## config.mk

```make
export PLATFORM = ihp-sg13g2
export DESIGN_NAME = mult_rs
export DESIGN_NICKNAME = d
export VERILOG_FILES = /design/src/rtl/mult_rs.sv
export SDC_FILE = /design/constraint.sdc
export NUM_CORES = 1
export LEC_CHECK = 0
export BUFFER_PORTS_ARGS = -buffer_cell sg13g2_buf_1
export CAP_MARGIN = 10
export CORE_AREA = 35 35 277 280
export CTS_CLUSTER_DIAMETER = 60
export CTS_CLUSTER_SIZE = 6
export DETAILED_ROUTE_END_ITERATION = 7
export DIE_AREA = 0 0 312 315
export HOLD_SLACK_MARGIN = 0.03
export MAX_ROUTING_LAYER = Metal4
export SYNTH_ARGS = -nofsm -noshare
export SYNTH_HDL_FRONTEND = slang
export SYNTH_SLANG_ARGS = --single-unit
```

## constraint.sdc

```tcl
create_clock -name clk -period 3.3 [get_ports clk]
set_clock_uncertainty 0.1 [all_clocks]
set_input_delay 0.33 -clock clk [delete_from_list [all_inputs] [get_ports clk]]
set_output_delay 0.33 -clock clk [all_outputs]
set_load 0.01 [all_outputs]
```

## src/rtl/mult_rs.sv

```systemverilog
// Reservation station in front of the multiply FU: holds dispatched ops until both source
// values are known (directly or snooped from the CDB), then issues them one at a time.
module mult_rs #(
    parameter int unsigned DEPTH  = 4,
    parameter int unsigned TAG_W  = 4,
    parameter int unsigned DATA_W = 8
) (
    input  logic                       clk,
    input  logic                       rst,
    input  logic                       dispatch_valid,
    output logic                       dispatch_ready,
    input  logic [7:0]                 disp_operand,
    input  logic [1:0]                 disp_src_rdy,
    input  logic [1:0][TAG_W-1:0]      disp_src_tag,
    input  logic [1:0][DATA_W-1:0]     disp_src_val,
    input  logic [7:0]                 disp_wbs,
    input  logic [7:0]                 disp_flags,
    input  logic [TAG_W-1:0]           disp_robid,
    input  logic                       cdb_valid,
    input  logic [TAG_W-1:0]           cdb_id,
    input  logic [DATA_W-1:0]          cdb_val,
    input  logic                       flush,
    input  logic                       fu_busy,
    output logic                       issue_transmit,
    output logic [7:0]                 issue_operand,
    output logic [1:0][DATA_W-1:0]     issue_depvals,
    output logic [7:0]                 issue_wbs,
    output logic [7:0]                 issue_flags,
    output logic [TAG_W-1:0]           issue_robid,
    output logic [$clog2(DEPTH+1)-1:0] occupancy
);

    localparam int unsigned IDX_W = (DEPTH > 1) ? $clog2(DEPTH) : 1;
    localparam int unsigned OCC_W = $clog2(DEPTH + 1);

    logic                   valid_q   [DEPTH];
    logic                   valid_d   [DEPTH];
    logic [7:0]             operand_q [DEPTH];
    logic [7:0]             operand_d [DEPTH];
    logic [7:0]             wbs_q     [DEPTH];
    logic [7:0]             wbs_d     [DEPTH];
    logic [7:0]             flags_q   [DEPTH];
    logic [7:0]             flags_d   [DEPTH];
    logic [TAG_W-1:0]       robid_q   [DEPTH];
    logic [TAG_W-1:0]       robid_d   [DEPTH];
    logic [1:0]             rdy_q     [DEPTH];
    logic [1:0]             rdy_d     [DEPTH];
    logic [1:0][TAG_W-1:0]  tag_q     [DEPTH];
    logic [1:0][TAG_W-1:0]  tag_d     [DEPTH];
    logic [1:0][DATA_W-1:0] val_q     [DEPTH];
    logic [1:0][DATA_W-1:0] val_d     [DEPTH];

    logic [OCC_W-1:0]       occ_q, occ_d;

    logic                   tx_q, tx_d;
    logic [7:0]             iss_operand_q, iss_operand_d;
    logic [1:0][DATA_W-1:0] iss_depvals_q, iss_depvals_d;
    logic [7:0]             iss_wbs_q, iss_wbs_d;
    logic [7:0]             iss_flags_q, iss_flags_d;
    logic [TAG_W-1:0]       iss_robid_q, iss_robid_d;

    logic [IDX_W-1:0]       free_idx, sel_idx;
    logic                   sel_found;
    logic                   do_disp, do_issue;

    assign dispatch_ready = (occ_q != OCC_W'(DEPTH));
    assign do_disp        = dispatch_valid && dispatch_ready;
    // The cycle after an issue is a holdoff so the FU has time to raise busy.
    assign do_issue       = sel_found && !fu_busy && !tx_q;

    // Lowest-index free slot and lowest-index ready entry (registered readiness only).
    always_comb begin
        free_idx  = '0;
        sel_idx   = '0;
        sel_found = 1'b0;
        for (int i = int'(DEPTH) - 1; i >= 0; i--) begin
            if (!valid_q[i]) begin
                free_idx = IDX_W'(i);
            end
            if (valid_q[i] && (&rdy_q[i])) begin
                sel_idx   = IDX_W'(i);
                sel_found = 1'b1;
            end
        end
    end

    always_comb begin
        valid_d       = valid_q;
        operand_d     = operand_q;
        wbs_d         = wbs_q;
        flags_d       = flags_q;
        robid_d       = robid_q;
        rdy_d         = rdy_q;
        tag_d         = tag_q;
        val_d         = val_q;
        occ_d         = occ_q;
        tx_d          = 1'b0;
        iss_operand_d = iss_operand_q;
        iss_depvals_d = iss_depvals_q;
        iss_wbs_d     = iss_wbs_q;
        iss_flags_d   = iss_flags_q;
        iss_robid_d   = iss_robid_q;

        if (flush) begin
            for (int i = 0; i < int'(DEPTH); i++) begin
                valid_d[i] = 1'b0;
            end
            occ_d = '0;
        end else begin
            if (cdb_valid) begin
                for (int i = 0; i < int'(DEPTH); i++) begin
                    for (int s = 0; s < 2; s++) begin
                        if (valid_q[i] && !rdy_q[i][s] && (tag_q[i][s] == cdb_id)) begin
                            rdy_d[i][s] = 1'b1;
                            val_d[i][s] = cdb_val;
                        end
                    end
                end
            end

            if (do_issue) begin
                valid_d[sel_idx] = 1'b0;
                tx_d             = 1'b1;
                iss_operand_d    = operand_q[sel_idx];
                iss_depvals_d    = val_q[sel_idx];
                iss_wbs_d        = wbs_q[sel_idx];
                iss_flags_d      = flags_q[sel_idx];
                iss_robid_d      = robid_q[sel_idx];
            end

            if (do_disp) begin
                valid_d[free_idx]   = 1'b1;
                operand_d[free_idx] = disp_operand;
                wbs_d[free_idx]     = disp_wbs;
                flags_d[free_idx]   = disp_flags;
                robid_d[free_idx]   = disp_robid;
                for (int s = 0; s < 2; s++) begin
                    tag_d[free_idx][s] = disp_src_tag[s];
                    // A broadcast in the dispatch cycle would otherwise be missed.
                    if (disp_src_rdy[s]) begin
                        rdy_d[free_idx][s] = 1'b1;
                        val_d[free_idx][s] = disp_src_val[s];
                    end else if (cdb_valid && (cdb_id == disp_src_tag[s])) begin
                        rdy_d[free_idx][s] = 1'b1;
                        val_d[free_idx][s] = cdb_val;
                    end else begin
                        rdy_d[free_idx][s] = 1'b0;
                        val_d[free_idx][s] = disp_src_val[s];
                    end
                end
            end

            unique case ({do_disp, do_issue})
                2'b10:   occ_d = occ_q + OCC_W'(1);
                2'b01:   occ_d = occ_q - OCC_W'(1);
                default: occ_d = occ_q;
            endcase
        end
    end

    always_ff @(posedge clk or negedge rst) begin
        if (!rst) begin
            for (int i = 0; i < int'(DEPTH); i++) begin
                valid_q[i]   <= 1'b0;
                operand_q[i] <= '0;
                wbs_q[i]     <= '0;
                flags_q[i]   <= '0;
                robid_q[i]   <= '0;
                rdy_q[i]     <= '0;
                tag_q[i]     <= '0;
                val_q[i]     <= '0;
            end
            occ_q         <= '0;
            tx_q          <= 1'b0;
            iss_operand_q <= '0;
            iss_depvals_q <= '0;
            iss_wbs_q     <= '0;
            iss_flags_q   <= '0;
            iss_robid_q   <= '0;
        end else begin
            valid_q       <= valid_d;
            operand_q     <= operand_d;
            wbs_q         <= wbs_d;
            flags_q       <= flags_d;
            robid_q       <= robid_d;
            rdy_q         <= rdy_d;
            tag_q         <= tag_d;
            val_q         <= val_d;
            occ_q         <= occ_d;
            tx_q          <= tx_d;
            iss_operand_q <= iss_operand_d;
            iss_depvals_q <= iss_depvals_d;
            iss_wbs_q     <= iss_wbs_d;
            iss_flags_q   <= iss_flags_d;
            iss_robid_q   <= iss_robid_d;
        end
    end

    assign issue_transmit = tx_q;
    assign issue_operand  = iss_operand_q;
    assign issue_depvals  = iss_depvals_q;
    assign issue_wbs      = iss_wbs_q;
    assign issue_flags    = iss_flags_q;
    assign issue_robid    = iss_robid_q;
    assign occupancy      = occ_q;

endmodule

```

# Word level (Yosys, flattened, before mapping)
# Index checks and enable logic that the tools add are counted.
[totals]
regBits = 268
latchBits = 0
mem_bits_rw = 0
mem_bits_ro = 0
in_bits = 72
out_inout_bits = 49
word_cells = 222
memories = 0
[op_classes]
addsub = 2
n_mul = 0
n_div = 0
order_cmp = 4
n_eq_ne = 13
n_shift = 0
muxes = 99
bitwise = 12
reduce_logical = 44
[ops]
columns = ["cell", "count"]
rows = [
  ["64-bit two-way mux", 9],
  ["64-bit bitwise mux", 4],
  ["8-bit two-way mux", 26],
  ["32-bit bitwise mux", 5],
  ["16-bit demux with 2-bit select", 2],
  ["8-bit binary-select mux with 2-bit select", 3],
  ["8-bit demux with 2-bit select", 3],
  ["16-bit two-way mux", 3],
  ["4-bit equality test", 10],
  ["16-bit binary-select mux with 2-bit select", 1],
  ["4-bit two-way mux", 8],
  ["1-bit logical AND", 27],
  ["2-bit two-way mux", 9],
  ["1-bit two-way mux", 17],
  ["8-bit AND", 2],
  ["16-bit bitwise mux", 1],
  ["8-bit inverter", 2],
  ["8-bit bitwise OR", 2],
  ["2-bit AND reduction", 6],
  ["1-bit logical NOT", 10],
  ["4-bit binary-select mux with 2-bit select", 1],
  ["2-bit demux with 2-bit select", 2],
  ["4-bit demux with 2-bit select", 1],
  ["3-bit >= comparator (second input constant)", 2],
  ["other kinds (15)", 18],
]

# Depth between registers and ports, before layout
# Gate-level depths: netlist (run 1).
[logic_depth]
ltp_word = 19
mapped_depth = 10
mapped_depth_nobuf = 5

# Worst setup path before layout (run 1)
# Ideal clock, no wire load.
[synth_path]
path_kind = "input port to flip-flop"
from = "input port flush"
to = "register flags_q[23] in the netlist's numbering"
setup_ns = 0.122
arrival_time_ns = 1.165
required_ns = 3.078
path_slack_ns = 1.914
path_stages = 7
n_path_buf = 3
path_cell_list = "buf_2 -> nand2b_1 -> a21oi_2 -> and2_1 -> buf_2 -> buf_2 -> mux2_1"
[synth_between]
elab_chain_len = 2
[synth_rtl]
columns = ["element", "line_no", "rtl"]
rows = [
  ["start, declared", "22", "input logic flush,"],
  ["1-bit inverter (no line)", "-", ""],
  ["2-bit AND reduction (no line)", "-", ""],
  ["end signal, assigned", "184", "flags_q <= flags_d;"],
  ["end, declared", "42", "logic [7:0] flags_q [DEPTH];"],
]
# No other way between the ends.
# A chain may end at the register's enable or synchronous reset.

# Final worst setup path (run 1)
[layout_path]
from = "register valid_q[3] in the netlist's numbering"
to = "register robid_q[0] in the netlist's numbering"
[layout_between]
elab_chain_len = 7
word_cells_on_any_way = 8
classes_between = "order compare: 2; mux: 4; bitwise: 1; reduce/logical: 1"
[layout_rtl]
columns = ["element", "line_no", "rtl"]
rows = [
  ["start, declared", "36", "logic valid_q [DEPTH];"],
  ["start signal, assigned", "181", "valid_q <= valid_d;"],
  ["2-bit two-way mux (*)", "77", "if (!valid_q[i]) begin"],
  ["2-bit inverter with 3-bit output (not written as such) (*)", "136", "robid_d[free_idx] = disp_robid;"],
  ["3-bit >= comparator (not written as such) or 3-bit by 1-bit less-than comparator with 1-bit output (tied branches)", "136", ""],
  ["1-bit logical AND (not written as such)", "136", ""],
  ["4-bit two-way mux (not written as such)", "136", ""],
  ["4-bit demux with 2-bit select (*)", "136", ""],
  ["16-bit bitwise mux (*)", "136", ""],
  ["end signal, assigned", "185", "robid_q <= robid_d;"],
  ["end, declared", "44", "logic [TAG_W-1:0] robid_q [DEPTH];"],
]
# Every way passes the cells marked *; elsewhere a longest branch is shown, timed or not.

==> results of run 1 <==
[per-layer routing]
metal,GRT usage [%],wire [um]
Metal5,-,0
Metal4,0.168,1600
Metal3,12.7,27300
Metal2,16.5,27000
[cells in the mapped netlist, types with 17 or more instances]
library cell / count
dfrbpq_1: 268
mux2_1: 145
nand2_1: 66
nor2_1: 68
buf_1: 38
nor3_1: 23
a22oi_1: 39
buf_2: 60
inv_1: 17
a221oi_1: 49
o21ai_1: 101
nand3_1: 133
a21oi_1: 103
xor2_1: 29
[cell families (layout without fill, tap and decap cells)]
kind of cell / Yosys count / count (layout) / synth area share, %
DFF: 268 / 268 / 55.3
muxes: 145 / 145 / 11.1
xor gates and xnor gates: 42 / 42 / 2.57
and+or+nand+nor: 345 / 345 / 12.7
buffers and inverters: 132 / 355 / 5.43
AOI/OAI and AO/OA: 297 / 297 / 12.9
[power groups by stage]
stage | Sequential, mW | Clock (mW) | Combinational (mW)
CTS | 5.79 | 3.40 | 1.15
global route | 5.85 | 3.53 | 1.26
detailed placement | 5.82 | 0 | 1.13
finish | 5.79 | 3.39 | 1.13
global placement | 5.80 | 0 | 1.12
floorplan | 5.77 | 0 | 0.661
[stage by stage]
stage / power [mW] / utilization, % / setup WS [ns]
2_1_floorplan: 6.43 / - / 1.91
3_3_place_gp: 6.92 / 42.0 / 1.19
3_5_place_dp: 6.95 / 42.0 / 1.18
4_1_cts: 10.3 / 46.1 / 1.15
5_1_grt: 10.6 / 46.1 / 0.948
6_report: 10.3 / 46.1 / 1.12
[layout make-up]
class | instances | area [um2] | area share [%]
Inverter | 17 | 92.5 | 0.343
Sequential cell | 268 | 13100 | 48.6
Clock inverter | 4 | 23.6 | 0.0874
Timing Repair Buffer | 276 | 2020 | 7.47
Multi-Input combinational cell | 829 | 9320 | 34.5
Clock buffer | 58 | 2410 | 8.94
[state kept, by name (all words and copies together), names as in the netlist, 16 cells and up]
signal	flops
robid_q	16
wbs_q	32
tag_q	32
operand_q	32
val_q	64
issue_depvals	16
flags_q	32
[how the worst max path moves through the flow]
| stage | startpoint | end | cells after the start |
|---|---|---|---|
| after floorplan | flush | flags_q[23] | 7 |
| after global placement | valid_q[3] | robid_q[0] | 6 |
| after detailed placement | valid_q[3] | operand_q[3] | 6 |
| after CTS | valid_q[2] | issue_depvals[8] | 11 |
| after global routing | valid_q[2] | issue_depvals[13] | 11 |
| final | valid_q[3] | robid_q[0] | 6 |
==> results.yml, run 1 <==
run_status:
  status: "complete, no violations"
timing:
  fin_crit_ns: 2.18
  drv_fanout: 0
  worst_slew_pin_slew_ns: 0.781
  rsz0062_at_grt: "false"
  hold_violations: 0
  relSlewSlack_pct: 68.9
  whs_ns: 0.119
  final.period_utilization_pct: 66.1
  slew_violations: 0
  fmax_ghz: 0.459
  tns_ns: 0
  setup_viol: 0
routing:
  vias: 10432
  drt_wl_total_um: 55900
  drtIter0Drc: 674
  post_drt_wl_per_cell_um: 38.5
  ant_nets: 0
  vias_per_cell: 7.18
  drcViolationCount: 0
  first_pass_iters: 5
setup_path:
  crit_chain: "buf_1 > nand4_1 > nor2_1 > buf_1 > buf_1 > mux2_1"
  r2r_slack_ns: 1.12
  worst-endpoint-arrival_ns: 2.28
  cpMaxStageDelayCell: "nor2_1"
  worst-path-max-fanout: 8
  r2r_start: "valid_q[3]"
  crit_top_cell: "buf_1"
  reg2regPathDepth: 6
  max_stage_delay_ns: 0.39
  cp-start-kind: "flop"
  critPathRequiredTime_ns: 3.40
  crit_family: "buffers and inverters"
  crit-reg2reg-capture: "robid_q[0]"
  critPathKind: "flop to flop"
  crit_path_end_kind: "flop"
  crit_buf_inv: 3
logic_synthesis:
  synth.top_cell.area_share_pct: 55.3
  ys_ff_latch: 268
  netlist_instances: 1229
  syn-num-nets: 1301
  ys_seq_area_share_pct: 55.3
  syn_area_per_cell_um2: 19.3
  yosys.area.top_type: "dfrbpq_1"
  synthTopCellsByArea: "dfrbpq_1 55%, mux2_1 11%, nand3_1 5.1%"
  synth.distinct_cells: 33
  yosysWarningCount: 1
  ys.flop_type: "dfrbpq_1"
  synth_area_um2: 23700
layout:
  syn2layout_area_growth_pct: 13.7
  fin_cells: 1452
  layout_common_cells: "271 x buf_1, 268 x dfrbpq_1, 145 x mux2_1"
  final_common_cell: "buf_1"
  postLayoutCellArea_um2: 27000
  final_nets: 1519
  nFillCells: 3327
  drive_above_1_share_pct: 5.10
  num_antenna_cells: 0
global_routing:
  grt_antenna_before_repair: 0
  grt_pass1_wl_um: 83200
  first_global_vias: 11063
  grt-ovfl-total: 0
  track_usage_pct: 10.0
  grt_max_degree: 9
placement:
  postPlaceCellArea_um2: 24600
  routabilityCongestion: 0.630
  numPlacedInstances: 1390
  port_buffers: 120
  hpwl_um: 42800
floorplanning:
  die_area_um2: 98300
  core_um2: 58500
  std_cell_rows: 64
  nWellTaps: 0
  start_util_pct: 40.6
  die_h_um: 315
  die_width_um: 312
  pin_count: 121
clocking:
  cts_max_path_buffers: 3
  holdBufCountCts: 0
  postCtsResizedCells: 0
  h-tree-depth: 3
  clockRootBuffer: "buf_8"
  clk_latency_ns: 0.32
  cts_num_sinks: 268
  cts_tree: "done"
  clkTransAtPathRegs_ns: 0.02
  cts_inserted_buffers: 55
  post-cts-setup-buffer-count: 0
power:
  p_leak_nw: 2150
  clkPwrFrac_pct: 32.9
  p_per_area_nw_per_um2: 382
  swShare_pct: 19.3
  intPower_mw: 8.32
  pwr-share-seq_pct: 56.2
  ir_drop_mv: 4.09
  switchingPower_mw: 1.99
  p_comb_share_pct: 10.9
hold_path:
  hp-class: "primary input to flop"
  hp-start: "flush"
  worstHoldPathCells: 2
  worstHoldEndpoint: "occupancy[0]"
job:
  max-cap-violations: 0
Power figures use the tool's default switching activity.
==> inputs of run 2 (changes only) <==
clock period = 1.8 ns   (was 3.3 ns; I/O delays follow)
==> run 2 against run 1 <==
  * Final cell count up 7.6%
  * Global-route usage grew 0.19 points
  * Sequential cell count is the same
  * Sequential power is 83% higher
  * Wire length up 1.3%
  * Core utilization is 2.7 points higher
  * Register-to-register slack lost 1.0 ns
  * Highest routed layer unchanged
==> results.yml, run 2 (synthesis results as in run 1) <==
timing:
  whs_ns: 0.0443
  final.period_utilization_pct: 94.6
  fmax_ghz: 0.587
  hold_violations: 0
  tns_ns: 0
  slew_violations: 0
  drv_fanout: 0
  setup_viol: 0
  rsz0062_at_grt: "false"
  relSlewSlack_pct: 85.1
  worst_slew_pin_slew_ns: 0.374
  fin_crit_ns: 1.70
power:
  swShare_pct: 19.3
  pwr-share-seq_pct: 55.9
  intPower_mw: 15.3
  ir_drop_mv: 6.72
  p_leak_nw: 2080
  p_total_mw: 19.0
  p_comb_share_pct: 11.6
  switchingPower_mw: 3.67
  p_per_area_nw_per_um2: 664
  clkPwrFrac_pct: 32.4
clocking:
  cts_inserted_buffers: 54
  clockRootBuffer: "buf_8"
  cts_tree: "done"
  clkTransAtPathRegs_ns: 0.02
  cts_max_path_buffers: 3
  h-tree-depth: 3
  clk_latency_ns: 0.32
  cts_num_sinks: 268
routing:
  route.metal4.wl_um: 1980
  drcViolationCount: 0
  post_drt_wl_per_cell_um: 36.2
  metal2_length_um: 27100
  vias_per_cell: 6.88
  wl_metal3_um: 27600
  drtIter0Drc: 702
  vias: 10751
  first_pass_iters: 5
  drt_wl_total_um: 56600
  ant_nets: 0
setup_path:
  max_stage_delay_ns: 0.24
  critPathKind: "flop to flop"
  cp-start-kind: "flop"
  crit_path_end_kind: "flop"
  crit_chain: "nand3_1 > buf_1 > nand3_1 > nand2_1 > buf_4 > buf_4 > buf_2 > a221oi_1 > a21oi_1"
  worst-path-max-fanout: 8
  critPathRequiredTime_ns: 1.89
  worst-endpoint-arrival_ns: 1.79
  cpMaxStageDelayCell: "dfrbpq_1"
layout:
  largest_reg_flops: 64
  utilization_pct: 48.9
  final_nets: 1632
  num_antenna_cells: 0
  final_common_cell: "buf_1"
  drive_above_1_share_pct: 7.49
  nFillCells: 3237
  regMostFlops: "val_q"
  syn2layout_area_growth_pct: 20.4
  layout_common_cells: "285 x buf_1, 268 x dfrbpq_1, 145 x mux2_1"
global_routing:
  first_global_vias: 11491
  grt_max_degree: 9
  grt_pass1_wl_um: 84600
  track_usage_pct: 10.2
  grt_antenna_before_repair: 0
  grt-ovfl-total: 0
floorplanning:
  start_util_pct: 40.6
  die_width_um: 312
  std_cell_rows: 64
  pin_count: 121
  die_area_um2: 98300
  nWellTaps: 0
  die_h_um: 315
  core_um2: 58500
placement:
  routabilityCongestion: 0.624
  port_buffers: 120
  hpwl_um: 44000
hold_path:
  hp-class: "primary input to flop"
run_status:
  status: "complete, no violations"
job:
  max-cap-violations: 0
[run 2: area by class of cell]
cell class              instances  area [um2]  area share (%)
multi-input cells             829        9340            32.7
inverters                      17        92.5           0.324
repair buffers                390        3630            12.7
flip-flops and latches        268       13100            45.9
clock buffers                  57        2390            8.36
clock inverters                 2        10.9          0.0381
[run 2: final timing paths]
check	startpoint	slack [ns]	to	cells past startpoint
max	valid_q[2]	0.1	issue_operand[1]	9
min	disp_src_val[8]	0.04	val_q[24]	3
max reg2reg	valid_q[2]	0.1	issue_operand[1]	9
min reg2reg	issue_wbs[3]	0.20	issue_wbs[3]	2
max in group asynchronous	rst	0.87	tag_q[14]	4
min in group asynchronous	rst	0.29	val_q[11]	2
[run 2: per-layer routing]
| metal | up-vias | GRT usage (%) | share of wire [%] |
|---|---|---|---|
| Metal1 | 5312 | - | - |
| Metal5 | - | - | 0 |
| Metal3 | 323 | 13.0 | 49 |
| Metal4 | 0 | 0.0777 | 3.5 |
| Metal2 | 5116 | 16.9 | 48 |
[run 2: timing repair]
item | in CTS | in global routing
endpoints found under the setup margin | 0 | 20
hold buffers | 58 | 0
setup buffers | 0 | 2
gates resized for setup | 0 | 5
endpoints found under the hold margin | 193 | 0
[run 2: power groups by stage]
| stage | sequential (mW) | clock (mW) | combinational, mW |
|---|---|---|---|
| CTS | 10.6 | 6.17 | 2.24 |
| finish | 10.6 | 6.16 | 2.21 |
| global placement | 10.6 | 0 | 2.09 |
| detailed placement | 10.7 | 0 | 2.12 |
| floorplan | 10.6 | 0 | 1.21 |
| global route | 10.7 | 6.40 | 2.45 |
[run 2: metrics by stage]
step	area, um2	setup slack [ns]	cells
floorplan	23700	0.527	1229
global placement	25200	0.112	1443
detailed placement	25200	0.0950	1444
CTS	28600	0.0810	1561
global route	28600	0.0120	1563
finish	28600	0.0967	1563
[run 2: worst max-delay path: cells and delay by family, from the launching register on]
family          cells  cell delay [ns]
simple gates        3             0.45
flops               1             0.24
buf+inv             4             0.50
compound gates      2             0.28
==> inputs of run 3 (changes only) <==
BUFFER_PORTS_ARGS = -buffer_cell sg13g2_buf_2   (was -buffer_cell sg13g2_buf_1)
==> run 3 against run 2 <==
  * Clock power rose by 0.8%
  * Sequential share of layout area is 0.43 points lower
  * Critical path depth is 1 lower
  * Register-to-register slack improved by 0.02 ns
  * Wire length grew 0.48%
  * Power is 0.98% higher
  * Cell area rose by 0.95%
  * Sequential cell count stayed put
  * Largest cell class unchanged
  * Largest power group unchanged
==> results.yml, run 3 (synthesis results as in run 1) <==
run_status:
  status: "complete, no violations"
global_routing:
  first_global_vias: 11639
  grt_antenna_before_repair: 0
  grt_max_degree: 9
  track_usage_pct: 10.3
  grt_pass1_wl_um: 85800
  grt-ovfl-total: 0
routing:
  vias: 10772
  route.metal4.wl_um: 2130
  wl_metal3_um: 27000
  drt_wl_total_um: 56900
  ant_nets: 0
  drcViolationCount: 0
  metal2_length_um: 27800
  vias_per_cell: 6.82
  post_drt_wl_per_cell_um: 36.0
  first_pass_iters: 5
  drtIter0Drc: 617
power:
  switchingPower_mw: 3.73
  p_comb_share_pct: 12.2
  p_total_mw: 19.2
  swShare_pct: 19.5
  pwr-share-seq_pct: 55.4
  clkPwrFrac_pct: 32.4
  ir_drop_mv: 8.54
  intPower_mw: 15.4
  p_per_area_nw_per_um2: 664
  p_leak_nw: 2070
timing:
  worst_slew_pin_slew_ns: 0.658
  fin_crit_ns: 1.68
  rsz0062_at_grt: "false"
  final.period_utilization_pct: 93.4
  fmax_ghz: 0.595
  relSlewSlack_pct: 73.8
  tns_ns: 0
  whs_ns: 0.0918
  setup_viol: 0
  hold_violations: 0
  drv_fanout: 0
  slew_violations: 0
clocking:
  clockRootBuffer: "buf_8"
  clkTransAtPathRegs_ns: 0.02
  cts_max_path_buffers: 3
  h-tree-depth: 3
  cts_tree: "done"
  clk_latency_ns: 0.32
  cts_num_sinks: 268
  cts_inserted_buffers: 55
setup_path:
  worst-path-max-fanout: 8
  critPathKind: "primary input to flop"
  crit_path_end_kind: "flop"
  critPathRequiredTime_ns: 1.89
  r2r_slack_ns: 0.12
  cp-start-kind: "primary input"
  worst-endpoint-arrival_ns: 1.77
floorplanning:
  die_width_um: 312
  die_h_um: 315
  nWellTaps: 0
  start_util_pct: 40.6
  die_area_um2: 98300
  pin_count: 121
  std_cell_rows: 64
  core_um2: 58500
placement:
  postPlaceCellArea_um2: 25400
  hpwl_um: 44100
  port_buffers: 120
  routabilityCongestion: 0.635
layout:
  largest_reg_flops: 64
  syn2layout_area_growth_pct: 21.6
  nFillCells: 3240
  seqCellArea_um2: 13100
  postLayoutCellArea_um2: 28900
  multi_input_area_um2: 9330
  layout_common_cells: "268 x dfrbpq_1, 181 x buf_1, 150 x buf_2"
  num_antenna_cells: 0
  regMostFlops: "val_q"
  drive_above_1_share_pct: 14.6
  final_nets: 1647
  final_common_cell: "dfrbpq_1"
job:
  max-cap-violations: 0
hold_path:
  hp-class: "primary input to flop"
==> run 3: cell types whose count changed in the layout (fill, tap and decap cells not counted), sizes merged <==
| cell | delta |
|---|---|
| buf | +10 |
| dlygate4sd3 | +4 |
| inv | +2 |
==> run 3: path summary, 6_finish.rpt <==
kind,to,depth (start not counted),start
min in group asynchronous,rdy_q[6],2,rst
setup reg to reg,val_q[10],8,valid_q[3]
setup / recovery,val_q[44],8,flush
max in group asynchronous,issue_depvals[15],4,rst
hold reg to reg,issue_wbs[0],2,issue_wbs[0]
hold / removal,rdy_q[4],3,disp_src_rdy[0]
==> run 3: worst max-delay path, cell delays in order <==
cell	delay (ns)
dlygate4sd3_1	0.37
buf_2	0.12
nand3b_1	0.20
buf_1	0.11
nor4_1	0.23
a22oi_1	0.32
a22oi_1	0.17
o21ai_1	0.07
==> run 3: layout make-up <==
type	instances	share of cell area (%)
flip-flops and latches	268	45.5
multi-input cells	829	32.3
repair buffers	404	13.5
clock buffers	57	8.28
inverters	17	0.321
clock inverters	4	0.101
==> run 3: power by group through the flow <==
stage | registers (mW) | logic (mW) | clock network (mW)
floorplan | 10.6 | 1.21 | 0
global placement | 10.7 | 2.24 | 0
detailed placement | 10.7 | 2.27 | 0
CTS | 10.6 | 2.38 | 6.22
global route | 10.7 | 2.60 | 6.43
finish | 10.6 | 2.34 | 6.21
==> run 3: metal layers <==
metal	track usage [%]	share of wire, %
Metal2	17.3	49
Metal3	12.7	47
Metal4	0.186	3.7
Metal5	-	0
==> run 3: what timing repair did <==
| action | in CTS | in global routing |
|---|---|---|
| endpoints found under the setup margin | 0 | 10 |
| setup buffers | 0 | 0 |
| hold endpoints to repair | 203 | 0 |
| hold buffers | 62 | 0 |
| resized for setup | 0 | 2 |
==> run 3: stage by stage <==
step	std cells	setup slack, ns	utilization (%)
floorplan	1229	0.527	-
global placement	1456	0.146	43.4
detailed placement	1456	0.141	43.4
CTS	1579	0.118	49.3
global route	1579	0.0139	49.3
finish	1579	0.119	49.3
